--- config.mk ---
export PLATFORM = ihp-sg13g2
export DESIGN_NAME = fetch_stall_ctrl
export DESIGN_NICKNAME = d
export VERILOG_FILES = /design/src/rtl/mips_pipe_pkg.sv /design/src/rtl/pipe_reg.sv /design/src/rtl/fetch_stall_ctrl.sv
export SDC_FILE = /design/constraint.sdc
export NUM_CORES = 1
export LEC_CHECK = 0
export ABC_CLOCK_PERIOD_IN_PS = 2100
export BUFFER_PORTS_ARGS = -buffer_cell sg13g2_buf_2
export CAP_MARGIN = 20
export CORE_MARGIN = 22
export CORE_UTILIZATION = 50
export DETAILED_ROUTE_END_ITERATION = 7
export PLACE_DENSITY = 0.76
export SLEW_MARGIN = 5
export SYNTH_ARGS = -nofsm -noshare
export SYNTH_HDL_FRONTEND = slang
export SYNTH_HIERARCHICAL = 1
export SYNTH_SLANG_ARGS = --single-unit
--- constraint.sdc ---
create_clock -name clk -period 2.1 [get_ports clk]
set_input_delay 0.105 -clock clk [delete_from_list [all_inputs] [get_ports clk]]
set_output_delay 0.105 -clock clk [all_outputs]
set_load 0.005 [all_outputs]
--- src/rtl/mips_pipe_pkg.sv ---
// mips_pipe_pkg: shared constants and helpers for the MIPS five-stage pipeline
package mips_pipe_pkg;

    localparam logic [31:0] NOP_INSTR      = 32'h0000_0000;
    localparam int          DEF_CTRL_W     = 10;
    localparam logic [31:0] DEF_RESET_PC   = 32'h0000_0000;
    localparam logic [5:0]  BEQ_OPCODE     = 6'b000100;

    function automatic logic [31:0] pc_plus4(input logic [31:0] pc);
        return pc + 32'd4;
    endfunction

endpackage

--- src/rtl/pipe_reg.sv ---
// pipe_reg: pipeline register with hold, synchronous clear and reset value
module pipe_reg #(
    parameter int           W       = 32,
    parameter logic [W-1:0] RST_VAL = '0
) (
    input  logic         clk,
    input  logic         rst,
    input  logic         hold,
    input  logic         clr,
    input  logic [W-1:0] d,
    output logic [W-1:0] q
);

    // reset wins, then hold freezes, then clear beats the load
    always_ff @(posedge clk) begin
        if (rst)
            q <= RST_VAL;
        else if (!hold)
            q <= clr ? '0 : d;
    end

endmodule

--- src/rtl/fetch_stall_ctrl.sv ---
// fetch_stall_ctrl: applies hazard-unit stall/bubble/flush to PC, IF/ID and ID/EX control
module fetch_stall_ctrl
    import mips_pipe_pkg::*;
#(
    parameter logic [31:0] RESET_PC  = DEF_RESET_PC,
    parameter int          CTRL_W    = DEF_CTRL_W,
    parameter int          MAX_STALL = 2
) (
    input  logic              clk,
    input  logic              rst,
    input  logic              hold_pc,
    input  logic              hold_if_id,
    input  logic              bubble_req,
    input  logic              branch_taken,
    input  logic [31:0]       branch_target,
    output logic [31:0]       imem_addr,
    input  logic [31:0]       imem_rdata,
    input  logic [CTRL_W-1:0] id_ctrl,
    output logic [31:0]       if_id_pc4,
    output logic [31:0]       if_id_instr,
    output logic              if_id_valid,
    output logic [CTRL_W-1:0] id_ex_ctrl,
    output logic [31:0]       stall_cycles,
    output logic              stall_timeout
);

    localparam logic [2:0] STALL_LIM = 3'(MAX_STALL);

    logic [31:0] pc;
    logic [31:0] pc4;
    logic [31:0] pc_next;
    logic [2:0]  run_cnt;

    assign imem_addr = pc;
    assign pc4       = pc_plus4(pc);
    assign pc_next   = branch_taken ? branch_target : pc4;

    pipe_reg #(.W(32), .RST_VAL(RESET_PC)) u_pc (
        .clk(clk), .rst(rst), .hold(hold_pc), .clr(1'b0), .d(pc_next), .q(pc)
    );

    pipe_reg #(.W(32), .RST_VAL('0)) u_if_id_pc4 (
        .clk(clk), .rst(rst), .hold(hold_if_id), .clr(branch_taken), .d(pc4), .q(if_id_pc4)
    );

    pipe_reg #(.W(32), .RST_VAL(NOP_INSTR)) u_if_id_instr (
        .clk(clk), .rst(rst), .hold(hold_if_id), .clr(branch_taken), .d(imem_rdata), .q(if_id_instr)
    );

    pipe_reg #(.W(1), .RST_VAL(1'b0)) u_if_id_valid (
        .clk(clk), .rst(rst), .hold(hold_if_id), .clr(branch_taken), .d(1'b1), .q(if_id_valid)
    );

    pipe_reg #(.W(CTRL_W), .RST_VAL('0)) u_id_ex_ctrl (
        .clk(clk), .rst(rst), .hold(1'b0), .clr(bubble_req | !if_id_valid), .d(id_ctrl), .q(id_ex_ctrl)
    );

    // stall statistics: saturating totals, run length and sticky watchdog
    always_ff @(posedge clk) begin
        if (rst) begin
            stall_cycles  <= '0;
            run_cnt       <= '0;
            stall_timeout <= 1'b0;
        end else if (hold_pc) begin
            stall_cycles <= stall_cycles + 32'(stall_cycles != '1);
            run_cnt      <= run_cnt + 3'(run_cnt != 3'd7);
            if (run_cnt >= STALL_LIM)
                stall_timeout <= 1'b1;
        end else begin
            run_cnt <= '0;
        end
    end

endmodule

==> results.txt, run 1 <==
----------------------------------------------------
[Critical path]
  Slack of the worst reg-to-reg path ... 0.33 ns
  End of the worst register-to-register path ... u_pc/q[27]
  Worst setup path startpoint ... u_pc/q[18]
  Termination of the worst setup path ... u_pc/q[27]
  Element type at the critical path end ... register
  Required time reported for the critical path endpoint ... roughly 2.3 ns
  Startpoint kind of the worst setup timing path ... register
  Crit path max fanout ... 8
  Critical path arrival ... 2.00 ns
  Worst reg-to-reg path cell count ... 7
  Kind of critical path ... register to register
  Origin of the critical flop-to-flop path ... u_pc/q[18]

[STA]
  Setup repair after global routing missed its margin ... false
  Fin Clk Skew ... 0.005582 ns
  Slack of the critical path ... 0.3321 ns
  Total negative slack ... 0 ns
  Hold violation total from the final report ... 0
  Final Critical Period ... 1.768 ns
  Worst Tran Pin Value ... 0.4585 ns
  Fin crit share ... 84.19%
  Final setup violating endpoints ... 0
  Final Slew Violations ... 0
  Maximum frequency from static timing analysis ... 565.6 MHz
  Max-fanout violation count ... 1
  Worst slew slack as a fraction of its limit ... 81.71%

[GRT]
  Wire length of the first global-routing pass ... 50980 um
  Maximum number of pins on one net before global-route repair ... 17
  Overflow left after global routing ... 0
  Global Route Metal3 Usage ... 14.14%
  Grt Metal4 use ... 0%
  Fraction of Metal2 tracks used by global routing ... 25.73%
  Global-route usage over all layers ... between 9 and 10%
  Antenna violations before repair ... 0
  Busiest layer in global routing ... Metal2
  Number of global-route vias before repair ... 7294

[Floorplanning]
  Area inside the core boundary ... approximately 0.029 sq mm
  Die Ht ... ~220 um
  Cell Rows ... 45
  Die area ... 0.04655 sq mm
  I/O pin count ... 220
  Die Wd ... 215.8 um
  Tap cell instance count ... 0
  Starting density of the core ... 50.60%

[Yosys]
  Largest area contributor in the synthesized netlist ... dfrbpq_1
  Portion of netlist area occupied by mux cells ... ~5.4%
  Post-synthesis area per instance ... between 15 and 20 sq um
  Xor/xnor cell area share of the yosys netlist ... 2.952%
  Proportion of synthesized chip area in sequential cells ... 47.50%
  Post-Syn Instances ... around 840
  Simple-Gate Fraction of Synth Area ... 27.25%
  Post-synthesis register bit count ... 143
  Post-synthesis compound-gate area fraction ... 8.771%
  Area share of the largest cell type after synthesis ... 47.50%
  Unique masters post-synth ... 33
  Number of warnings reported in the yosys synthesis log ... 8
  Cell types with the largest area share after synthesis ... dfrbpq_1 (47%), nand3b_1 (9.4%), o21ai_1 (7.6%), nand2b_1 (6.8%), mux2_1 (5.4%)
  Largest family of logic cells by synthesized area ... simple AND/OR/NAND/NOR gates
  Mapped cell area ... 0.01475 sq mm

[Place]
  Buffers on Ports ... about 220
  DP Worst Slack ... ~0.37 ns
  Estimated wirelength of the detail-placed design ... 25580 um
  Routability congestion estimate from global placement ... 0.5350
  Instance count after placement with tap cells included ... 1209

[Clock tree]
  Clock Root Buffer ... buf_8
  Clock latency reported for the late side of the worst-skew pair ... 0.37 ns
  TritonCTS clock tree ... built
  Clock net sink count ... 143
  Clock edge transition at the registers on the reported setup and hold paths ... 0.03 ns
  Number of levels in the clock H-tree ... 5
  Deepest clock path buffer count ... 3
  Total CTS buffers ... slightly below 50

[Final layout]
  Non-filler instance count after layout ... 1322
  Nets@finish ... 1389
  N_diodes ... 0
  Synth-to-layout area growth ... 33.57%
  Proportion of layout cells with a drive suffix above 1 ... 20.80%

[Power and ir drop]
  Pwr/cell area ... about 380 mW/mm^2
  Maximum vdd drop ... 0.006082 V
  Total leakage power ... 731.5 nW

[Drt]
  Drt drc ... 0
  Number of detailed-route iterations in the first pass ... 4
  Wire length on Metal4 ... ~550 um
  Residual antenna-violating net count after detailed routing ... 0
  Detail Route Metal3 WL ... 14300 um
  Post-DR wirelength/cell ... around 26 um
  Via density ... approximately 5.5
  Via total after detailed routing ... 7253
  Initial DRC count ... 346
  Total wirelength of the detailed-routed design ... 34250 um
  DRT Metal2 WL ... slightly below 20000 um

[Run]
  Max-cap violation count ... 0

[Worst hold path]
  Hold Path Class ... primary input to register

[Run status]
  Violated checks ... max-fanout violations
  Status ... complete, but fails checks

----------------------------------------------------
==> power by group <==
part | total, W | switching [W] | internal [W]
registers | 0.00378 | 0.0000274 | 0.00376
logic | 0.000463 | 0.000215 | 0.000248
clock network | 0.00327 | 0.000990 | 0.00228
total | 0.00752 | 0.00123 | 0.00628
==> layout make-up <==
type | instances | area, sq um
multi-input combinational | 599 | 6546
fill | 1397 | 9448
inverter | 15 | 81.65
clock buffer | 49 | 1504
sequential | 143 | 7005
tie | 149 | 1081
clock inverter | 15 | 81.65
timing repair buffer | 352 | 3400
==> state kept, by name (all words and copies together) (netlist names) <==
register / flops
u_pc/q: 32
u_if_id_pc4/q: 32
u_id_ex_ctrl/q: 10
stall_timeout: 1
stall_cycles: 32
u_if_id_valid/q: 1
u_if_id_instr/q: 32
run_cnt: 3
==> layout by cell type, fill, tap and decap left out, drive strengths merged, types with 22 or more instances in the layout <==
cell         Yosys  layout
buf             75     352
dfrbpq         143     143
mux2            44      44
nand3b         109     109
nand2           22      22
tiehi            6     144
o21ai          123     123
xnor2           23      23
dlygate4sd3      0      49
nand2b         111     111
inv             15      30
==> worst min path at each step <==
stage / startpoint / endpoint / cells after the start
after floorplan: hold_if_id / u_if_id_valid/q / 2
after global placement: run_cnt[0] / run_cnt[0] / 1
after detailed placement: imem_rdata[5] / u_if_id_instr/q[5] / 3
after CTS: branch_target[21] / u_pc/q[21] / 4
after global routing: branch_target[25] / u_pc/q[25] / 4
final: branch_taken / u_if_id_instr/q[30] / 3
==> worst max-delay path: stages (launching register included) <==
cell and delay, ns:
dfrbpq_1 0.23, and3_1 0.21, nand4_1 0.40, nor4_1 0.32, xor2_1 0.19, mux2_1 0.13
nand2b_1 0.06, o21ai_1 0.10
==> synthesized netlist by cell type (all sizes together) <==
| cell type | n |
|---|---|
| a21oi | 18 |
| a221oi | 1 |
| and4 | 11 |
| nand3 | 19 |
| buf | 75 |
| or3 | 11 |
| nand2b | 111 |
| or4 | 1 |
| nor2 | 21 |
| dfrbpq | 143 |
| o21ai | 123 |
| nand3b | 109 |
| inv | 15 |
| and3 | 12 |
| tiehi | 6 |
| nor2b | 13 |
| mux2 | 44 |
| or2 | 10 |
| and2 | 9 |
| nor4 | 8 |
| nand2 | 22 |
| xnor2 | 23 |
| nor3 | 13 |
| nand4 | 13 |
| tielo | 1 |
| xor2 | 7 |
==> logic make-up (layout without fill, tap and decap cells) <==
family,count (synthesis),after routing
and+or+nand+nor,383,383
DFF,143,143
AOI/OAI and AO/OA,142,142
buffers and inverters,90,431
muxes,44,44
xor gates and xnor gates,30,30
other,7,149
==> per-layer routing <==
metal	share of wire (%)	vias up
Metal5	0	-
Metal4	1.6	0
Metal3	42	119
Metal2	57	3318
Metal1	-	3816
==> stage by stage <==
stage / instance area (sq um) / power, W / util [%] / hold slack, ns
floorplan: 15780 / 0.004096 / - / 0.2076
global placement: 17310 / 0.004201 / 59.40 / 0.2751
detailed placement: 17310 / 0.004207 / 59.40 / 0.2830
CTS: 19700 / 0.007545 / 67.59 / 0.006049
global route: 19700 / 0.007739 / 67.59 / 0.01003
finish: 19700 / 0.007515 / 67.59 / 0.02684
==> what timing repair did <==
item / CTS / global route
gates resized for setup: 0 / 0
endpoints found under the hold margin: 50 / 0
setup endpoints to repair: 0 / 0
hold buffers: 49 / 0
setup buffers: 0 / 0
Power figures use the tool's default switching activity.
==> inputs of run 2 (changes only) <==
--- a/config.mk
+++ b/config.mk
@@ -5,7 +5,7 @@
 export SDC_FILE = /design/constraint.sdc
 export NUM_CORES = 1
 export LEC_CHECK = 0
-export ABC_CLOCK_PERIOD_IN_PS = 2100
+export ABC_CLOCK_PERIOD_IN_PS = 1700
 export BUFFER_PORTS_ARGS = -buffer_cell sg13g2_buf_2
 export CAP_MARGIN = 20
 export CORE_MARGIN = 22
==> constraint.sdc (replaced) <==
create_clock -name clk -period 1.7 [get_ports clk]
set_input_delay 0.085 -clock clk [delete_from_list [all_inputs] [get_ports clk]]
set_output_delay 0.085 -clock clk [all_outputs]
set_load 0.005 [all_outputs]
==> run 2 against run 1 <==
  * The run still ends with max-fanout violations unresolved
  * Hold slack lost 0.0032 ns
  * Global-route usage is 0.11 points higher
  * Worst setup slack worse by 0.19 ns
  * Maximum frequency grew 13%
  * First-iteration DRC count rose by 12%
  * Flip-flop and latch count did not move
  * Critical path type unchanged
==> results.txt, run 2 (synthesized netlist as in run 1, its figures left out) <==
----------------------------------------------------
[GRT]
  Wire length of the first global-routing pass ... 51480 um (+0.97%)
  Antenna violations before repair ... 0 (unchanged)
  Maximum number of pins on one net before global-route repair ... 17 (unchanged)
  Global-route usage over all layers ... 9.739% (+0.11 points)
  Number of global-route vias before repair ... 7527 (+3.2%)
  Overflow left after global routing ... 0 (unchanged)

[Final layout]
  FF/Latch Area ... 0.007005 sq mm (unchanged)
  Finished layout cell area ... 0.02013 sq mm (+2.2%)
  Most common library cell in the layout ignoring fill and taps ... buf_2
  Highest-count cells in the layout ignoring fill and taps ... buf_2 (226), tiehi (144), dfrbpq_1 (143), o21ai_1 (123), nand2b_1 (111)
  Synth-to-layout area growth ... 36.46%
  Count of filler cells inserted in the layout ... 1342 (-3.9%)
  Nets@finish ... 1418 (+2.1%)
  N_diodes ... 0 (unchanged)
  Proportion of layout cells with a drive suffix above 1 ... 20.80% (about the same)
  Multi-input logic area ... 0.006546 sq mm (unchanged)

[Run status]
  Violated checks ... max-fanout violations
  Status ... complete, but fails checks

[Critical path]
  Slack of the worst reg-to-reg path ... 0.14 ns (-0.19 ns)
  CP top delay family ... simple AND/OR/NAND/NOR gates
  Kind of critical path ... register to register
  End of the worst register-to-register path ... u_pc/q[22]
  Stage delay of the slowest cell on the critical path ... 0.24 ns (-0.16 ns)
  Worst reg-to-reg path cell count ... 8 (+1)
  Worst setup path startpoint ... u_pc/q[3]
  Termination of the worst setup path ... u_pc/q[22]
  Series of cell instances along the critical path ... and4_1 -> and3_1 -> buf_1 -> nand4_1 -> xnor2_1 -> mux2_1 -> nand2b_1 -> o21ai_1
  Crit path max fanout ... 8 (unchanged)
  Origin of the critical flop-to-flop path ... u_pc/q[3]
  Number of cells on the critical path ... 8 (+1)
  Required time reported for the critical path endpoint ... 1.94 ns (-0.39 ns)
  Startpoint kind of the worst setup timing path ... register
  Element type at the critical path end ... register
  CP bufs+invs ... 1 (+1)
  Slowest stage cell on the critical path ... dfrbpq_1
  Critical path arrival ... 1.80 ns (-0.20 ns)

[Clock tree]
  Count of cells resized by post-cts repair ... 0 (unchanged)
  Clock Root Buffer ... buf_8
  Number of levels in the clock H-tree ... 5 (unchanged)
  Clock net sink count ... 143 (unchanged)
  TritonCTS clock tree ... built
  Deepest clock path buffer count ... 3 (unchanged)
  Total CTS buffers ... 49 (unchanged)
  Clock edge transition at the registers on the reported setup and hold paths ... 0.02 ns (about the same)
  Clock latency reported for the late side of the worst-skew pair ... 0.37 ns (about the same)

[STA]
  Final Slew Violations ... 0 (unchanged)
  Setup repair after global routing missed its margin ... false
  Fin Clk Skew ... 0.006787 ns (+0.001205 ns)
  Worst slew slack as a fraction of its limit ... 82.87% (+1.2 points)
  Final setup violating endpoints ... 0 (unchanged)
  Total negative slack ... 0 ns (unchanged)
  Max-fanout violation count ... 1 (unchanged)
  Slack of the critical path ... 0.1407 ns (-0.1914 ns)
  Fin crit share ... 91.72% (+7.5 points)
  Hold violation total from the final report ... 0 (unchanged)
  Maximum frequency from static timing analysis ... 641.3 MHz (+13%)
  Final Critical Period ... 1.559 ns (-0.2086 ns)
  Worst hold margin ... 0.02361 ns (-0.003226 ns)
  Worst Tran Pin Value ... 0.4295 ns (-0.02900 ns)

[Place]
  Routability congestion estimate from global placement ... 0.5409 (+1.1%)
  Estimated wirelength of the detail-placed design ... 25580 um (about the same)
  Cell Area, Placed ... 0.01740 sq mm (+0.48%)
  DP Worst Slack ... 0.1909 ns (-0.1756 ns)
  Buffers on Ports ... 219 (unchanged)

[Floorplanning]
  Starting density of the core ... 50.60% (unchanged)
  I/O pin count ... 220 (unchanged)
  Die Ht ... 215.8 um (unchanged)
  Tap cell instance count ... 0 (unchanged)
  Die area ... 0.04655 sq mm (unchanged)
  Area inside the core boundary ... 0.02915 sq mm (unchanged)
  Die Wd ... 215.8 um (unchanged)
  Cell Rows ... 45 (unchanged)

[Power and ir drop]
  Switching power share of the total ... 16.47% (+0.064 points)
  Pwr/cell area ... 463.3 mW/mm^2 (+21%)
  Clk pwr share ... 43.4% (about the same)
  Switch Pwr ... 0.001536 W (+25%)
  Sequential share of power ... 50.1% (-0.2 points)
  Maximum vdd drop ... 0.01231 V (+100%)
  Tot Pwr ... 0.009325 W (+24%)
  Total leakage power ... 717.6 nW (-1.9%)
  Logic gate share of total power ... 6.5% (+0.3 points)
  Internal power summed over all cells ... 0.007789 W (+24%)

[Drt]
  Drt drc ... 0 (unchanged)
  Total wirelength of the detailed-routed design ... 34190 um (-0.15%)
  Residual antenna-violating net count after detailed routing ... 0 (unchanged)
  Initial DRC count ... 389 (+12%)
  Post-DR wirelength/cell ... 25.31 um (-2.3%)
  Via density ... 5.428 (-1.1%)
  Via total after detailed routing ... 7333 (+1.1%)
  Number of detailed-route iterations in the first pass ... 4 (unchanged)

[Run]
  Max-cap violation count ... 0 (unchanged)

[Worst hold path]
  Hold Path Class ... primary input to register

----------------------------------------------------
==> run 2: changes by cell type in the layout (fill, tap and decap cells not counted), sizes merged <==
cell / delta
buf: +8
dlygate4sd3: +21
==> run 2: worst min-delay path by stage <==
stage                 startpoint                  end  slack [ns]  depth (start not counted)
2_1_floorplan         hold_if_id      u_if_id_valid/q        0.19                          2
3_3_place_gp       imem_rdata[5]   u_if_id_instr/q[5]        0.26                          3
3_5_place_dp       imem_rdata[3]   u_if_id_instr/q[3]        0.26                          3
4_1_cts        branch_target[30]           u_pc/q[30]       0.003                          4
5_1_grt        branch_target[30]           u_pc/q[30]       0.003                          4
6_report            branch_taken  u_if_id_instr/q[30]        0.02                          3
==> run 2: area by class of cell <==
type                            count  area share [%]
Tie cell                          149           5.373
Inverter                           15          0.4057
Multi-Input combinational cell    599           32.53
Clock buffer                       49           7.473
Sequential cell                   143           34.81
Timing Repair Buffer              381           19.01
Clock inverter                     15          0.4057
==> run 2: worst reg2reg max path, delay by kind of cell, from the launching register on <==
kind / cells / stage delay (ns)
DFF: 1 / 0.24
and+or+nand+nor: 4 / 0.64
muxes: 1 / 0.13
AOI/OAI and AO/OA: 1 / 0.07
buffers and inverters: 1 / 0.19
xor gates and xnor gates: 1 / 0.15
==> run 2: per-layer routing <==
metal	routed length (um)	global-route usage, %	part of all wire, %
Metal2	18550	25.29	54
Metal5	0	0	0
Metal4	1038	0.4755	3.0
Metal3	14600	14.49	43
==> run 2: what timing repair did <==
action | 4_1_cts | 5_1_grt
hold endpoints to repair | 69 | 0
setup buffers | 0 | 0
hold buffers | 70 | 0
==> run 2: power by group through the flow <==
| stage | logic, W | registers (W) | clock network [W] |
|---|---|---|---|
| detailed placement | 0.000496 | 0.00471 | 0 |
| floorplan | 0.000356 | 0.00470 | 0 |
| global route | 0.000659 | 0.00468 | 0.00427 |
| CTS | 0.000596 | 0.00467 | 0.00409 |
| finish | 0.000607 | 0.00467 | 0.00405 |
| global placement | 0.000490 | 0.00471 | 0 |
==> run 2: through the flow <==
step                      utilization [%]  cells
final                               69.05   1351
after global routing                69.05   1351
after CTS                           69.05   1351
after detailed placement            59.69   1217
after global placement              59.69   1217
after floorplan                         -    981
==> inputs of run 3 (changes only) <==
--- a/config.mk
+++ b/config.mk
@@ -5,7 +5,7 @@
 export SDC_FILE = /design/constraint.sdc
 export NUM_CORES = 1
 export LEC_CHECK = 0
-export ABC_CLOCK_PERIOD_IN_PS = 1700
+export ABC_CLOCK_PERIOD_IN_PS = 2020
 export BUFFER_PORTS_ARGS = -buffer_cell sg13g2_buf_2
 export CAP_MARGIN = 20
 export CORE_MARGIN = 22
==> constraint.sdc (replaced) <==
create_clock -name clk -period 2.02 [get_ports clk]
set_input_delay 0.101 -clock clk [delete_from_list [all_inputs] [get_ports clk]]
set_output_delay 0.101 -clock clk [all_outputs]
set_load 0.005 [all_outputs]
==> run 3 against run 2 <==
  * The flow still finishes with violations (max-fanout violations)
  * Total power decreased by 16%
  * Clock skew is 0.00090 ns lower
  * Register-to-register slack improved by 0.18 ns
  * Critical path depth is the same
  * Via count fell by 0.71%
  * Core utilization down 1.1 points
  * Maximum frequency shrank 8.1%
  * Non-clock buffer count fell by 21
  * Cell count decreased by 1.6%
  * Sequential power decreased by 16%
  * Hold slack got worse by 0.0064 ns
  * Combinational power shrank 20%
  * Highest routed layer unchanged
==> results.txt, run 3 (synthesized netlist as in run 1, its figures left out) <==
----------------------------------------------------
[Final layout]
  Most common library cell in the layout ignoring fill and taps ... buf_2
  N_diodes ... 0 (unchanged)
  Highest-count cells in the layout ignoring fill and taps ... buf_2 (221), tiehi (144), dfrbpq_1 (143), o21ai_1 (123), nand2b_1 (111)
  Final Util ... 67.97% (-1.1 points)
  Count of filler cells inserted in the layout ... 1416 (+5.5%)
  Synth-to-layout area growth ... 34.33%
  Proportion of layout cells with a drive suffix above 1 ... 20.68% (-0.12 points)
  Finished layout cell area ... 0.01981 sq mm (-1.6%)
  Nets@finish ... 1397 (-1.5%)

[Place]
  Cell Area, Placed ... 0.01733 sq mm (-0.40%)
  Routability congestion estimate from global placement ... 0.5342 (-1.2%)
  Estimated wirelength of the detail-placed design ... 25740 um (+0.64%)
  Buffers on Ports ... 219 (unchanged)

[Power and ir drop]
  Internal power summed over all cells ... 0.006536 W (-16%)
  Maximum vdd drop ... 0.007544 V (-39%)
  Total leakage power ... 721.5 nW (+0.54%)
  Switching power share of the total ... 16.48% (about the same)
  Clk pwr share ... 43.5% (about the same)
  Pwr/cell area ... 395.0 mW/mm^2 (-15%)
  Tot Pwr ... 0.007827 W (-16%)
  Logic gate share of total power ... 6.2% (-0.3 points)
  Sequential share of power ... 50.3% (+0.2 points)
  Switch Pwr ... 0.001290 W (-16%)

[Critical path]
  Series of cell instances along the critical path ... and4_1 -> nand3_1 -> buf_1 -> nor3_1 -> xor2_1 -> mux2_1 -> nand2b_1 -> o21ai_1
  Required time reported for the critical path endpoint ... 2.25 ns (+0.31 ns)
  Element type at the critical path end ... register
  Stage delay of the slowest cell on the critical path ... 0.31 ns (+0.07 ns)
  Slack of the worst reg-to-reg path ... 0.32 ns (+0.18 ns)
  Slowest stage cell on the critical path ... nand3_1
  CP bufs+invs ... 1 (unchanged)
  Number of cells on the critical path ... 8 (unchanged)
  Worst reg-to-reg path cell count ... 8 (unchanged)
  Startpoint kind of the worst setup timing path ... register
  Origin of the critical flop-to-flop path ... u_pc/q[2]
  Worst setup path startpoint ... u_pc/q[2]
  Kind of critical path ... register to register
  Crit path max fanout ... 8 (unchanged)
  Termination of the worst setup path ... u_pc/q[25]
  CP top delay family ... simple AND/OR/NAND/NOR gates
  End of the worst register-to-register path ... u_pc/q[25]
  Critical path arrival ... 1.93 ns (+0.13 ns)

[STA]
  Setup repair after global routing missed its margin ... false
  Final Critical Period ... 1.696 ns (+0.1372 ns)
  Worst Tran Pin Value ... 0.4810 ns (+0.05151 ns)
  Fin Clk Skew ... 0.005885 ns (-0.0009017 ns)
  Total negative slack ... 0 ns (unchanged)
  Final setup violating endpoints ... 0 (unchanged)
  Worst hold margin ... 0.01725 ns (-0.006366 ns)
  Worst slew slack as a fraction of its limit ... 80.82% (-2.1 points)
  Hold violation total from the final report ... 0 (unchanged)
  Final Slew Violations ... 0 (unchanged)
  Max-fanout violation count ... 1 (unchanged)
  Maximum frequency from static timing analysis ... 589.5 MHz (-8.1%)
  Fin crit share ... 83.98% (-7.7 points)

[Clock tree]
  Clock Root Buffer ... buf_8
  Total CTS buffers ... 49 (unchanged)
  Clock latency reported for the late side of the worst-skew pair ... 0.37 ns (about the same)
  Hold-fix buffers, CTS ... 55 (-21%)
  Clock edge transition at the registers on the reported setup and hold paths ... 0.03 ns (about the same)
  Number of levels in the clock H-tree ... 5 (unchanged)
  TritonCTS clock tree ... built
  Post-CTS setup buffer count ... 0 (unchanged)
  Deepest clock path buffer count ... 3 (unchanged)
  Clock net sink count ... 143 (unchanged)
  Count of cells resized by post-cts repair ... 0 (unchanged)

[GRT]
  Antenna violations before repair ... 0 (unchanged)
  Global-route usage over all layers ... 9.890% (+0.15 points)
  Wire length of the first global-routing pass ... 52330 um (+1.6%)
  Number of global-route vias before repair ... 7394 (-1.8%)
  Maximum number of pins on one net before global-route repair ... 17 (unchanged)
  Overflow left after global routing ... 0 (unchanged)

[Floorplanning]
  Die area ... 0.04655 sq mm (unchanged)
  Area inside the core boundary ... 0.02915 sq mm (unchanged)
  Die Wd ... 215.8 um (unchanged)
  Tap cell instance count ... 0 (unchanged)
  I/O pin count ... 220 (unchanged)
  Die Ht ... 215.8 um (unchanged)
  Cell Rows ... 45 (unchanged)
  Starting density of the core ... 50.60% (unchanged)

[Drt]
  Via total after detailed routing ... 7281 (-0.71%)
  Number of detailed-route iterations in the first pass ... 4 (unchanged)
  Residual antenna-violating net count after detailed routing ... 0 (unchanged)
  Via density ... 5.474 (+0.86%)
  Initial DRC count ... 451 (+16%)
  Post-DR wirelength/cell ... 26.03 um (+2.9%)
  Drt drc ... 0 (unchanged)
  Total wirelength of the detailed-routed design ... 34620 um (+1.3%)

[Run status]
  Status ... complete, but fails checks
  Violated checks ... max-fanout violations

[Run]
  Max-cap violation count ... 0 (unchanged)

[Worst hold path]
  Hold Path Class ... primary input to register

----------------------------------------------------
==> run 3: power groups by stage <==
| stage | logic (W) | clock network, W | registers, W |
|---|---|---|---|
| after floorplan | 0.000300 | 0 | 0.00396 |
| after CTS | 0.000479 | 0.00344 | 0.00393 |
| after global placement | 0.000408 | 0 | 0.00396 |
| after detailed placement | 0.000412 | 0 | 0.00396 |
| after global routing | 0.000531 | 0.00360 | 0.00394 |
| final | 0.000487 | 0.00341 | 0.00393 |
==> run 3: per-stage QoR <==
stage	instances	worst slack (ns)
final	1330	0.3235
after global routing	1330	0.1951
after CTS	1330	0.3390
after detailed placement	1211	0.3518
after global placement	1211	0.3960
after floorplan	981	0.5685
==> run 3: worst min path at each step <==
stage / slack (ns) / end / cells after the start / startpoint
floorplan: 0.20 / u_if_id_valid/q / 2 / hold_if_id
global placement: 0.28 / u_if_id_instr/q[3] / 3 / imem_rdata[3]
detailed placement: 0.28 / u_if_id_instr/q[28] / 3 / imem_rdata[28]
CTS: 0.002 / u_pc/q[16] / 4 / branch_target[16]
global route: 0.002 / u_pc/q[14] / 4 / branch_target[14]
finish: 0.02 / u_if_id_valid/q / 3 / branch_taken
==> run 3: area by class of cell <==
class	instances	area, sq um	share of cell area, %
sequential	143	7005	35.36
multi-input combinational	599	6546	33.04
timing repair buffer	360	3513	17.73
clock buffer	49	1504	7.592
tie	149	1081	5.458
clock inverter	15	81.65	0.4121
inverter	15	81.65	0.4121
==> run 3: tightest hold or removal path, delay by kind of cell <==
kind	cells	cell delay (ns)
AOI/OAI and AO/OA	1	0.06
buffers and inverters	1	0.09
and+or+nand+nor	1	0.09
==> run 3: layer usage <==
layer / GRT usage, % / routed length, um / up-vias / share of wire (%)
Metal1: - / - / 3833 / -
Metal3: 14.86 / 14740 / 130 / 43
Metal5: 0 / 0 / - / 0
Metal4: 0.05822 / 893 / 0 / 2.6
Metal2: 25.92 / 18990 / 3318 / 55
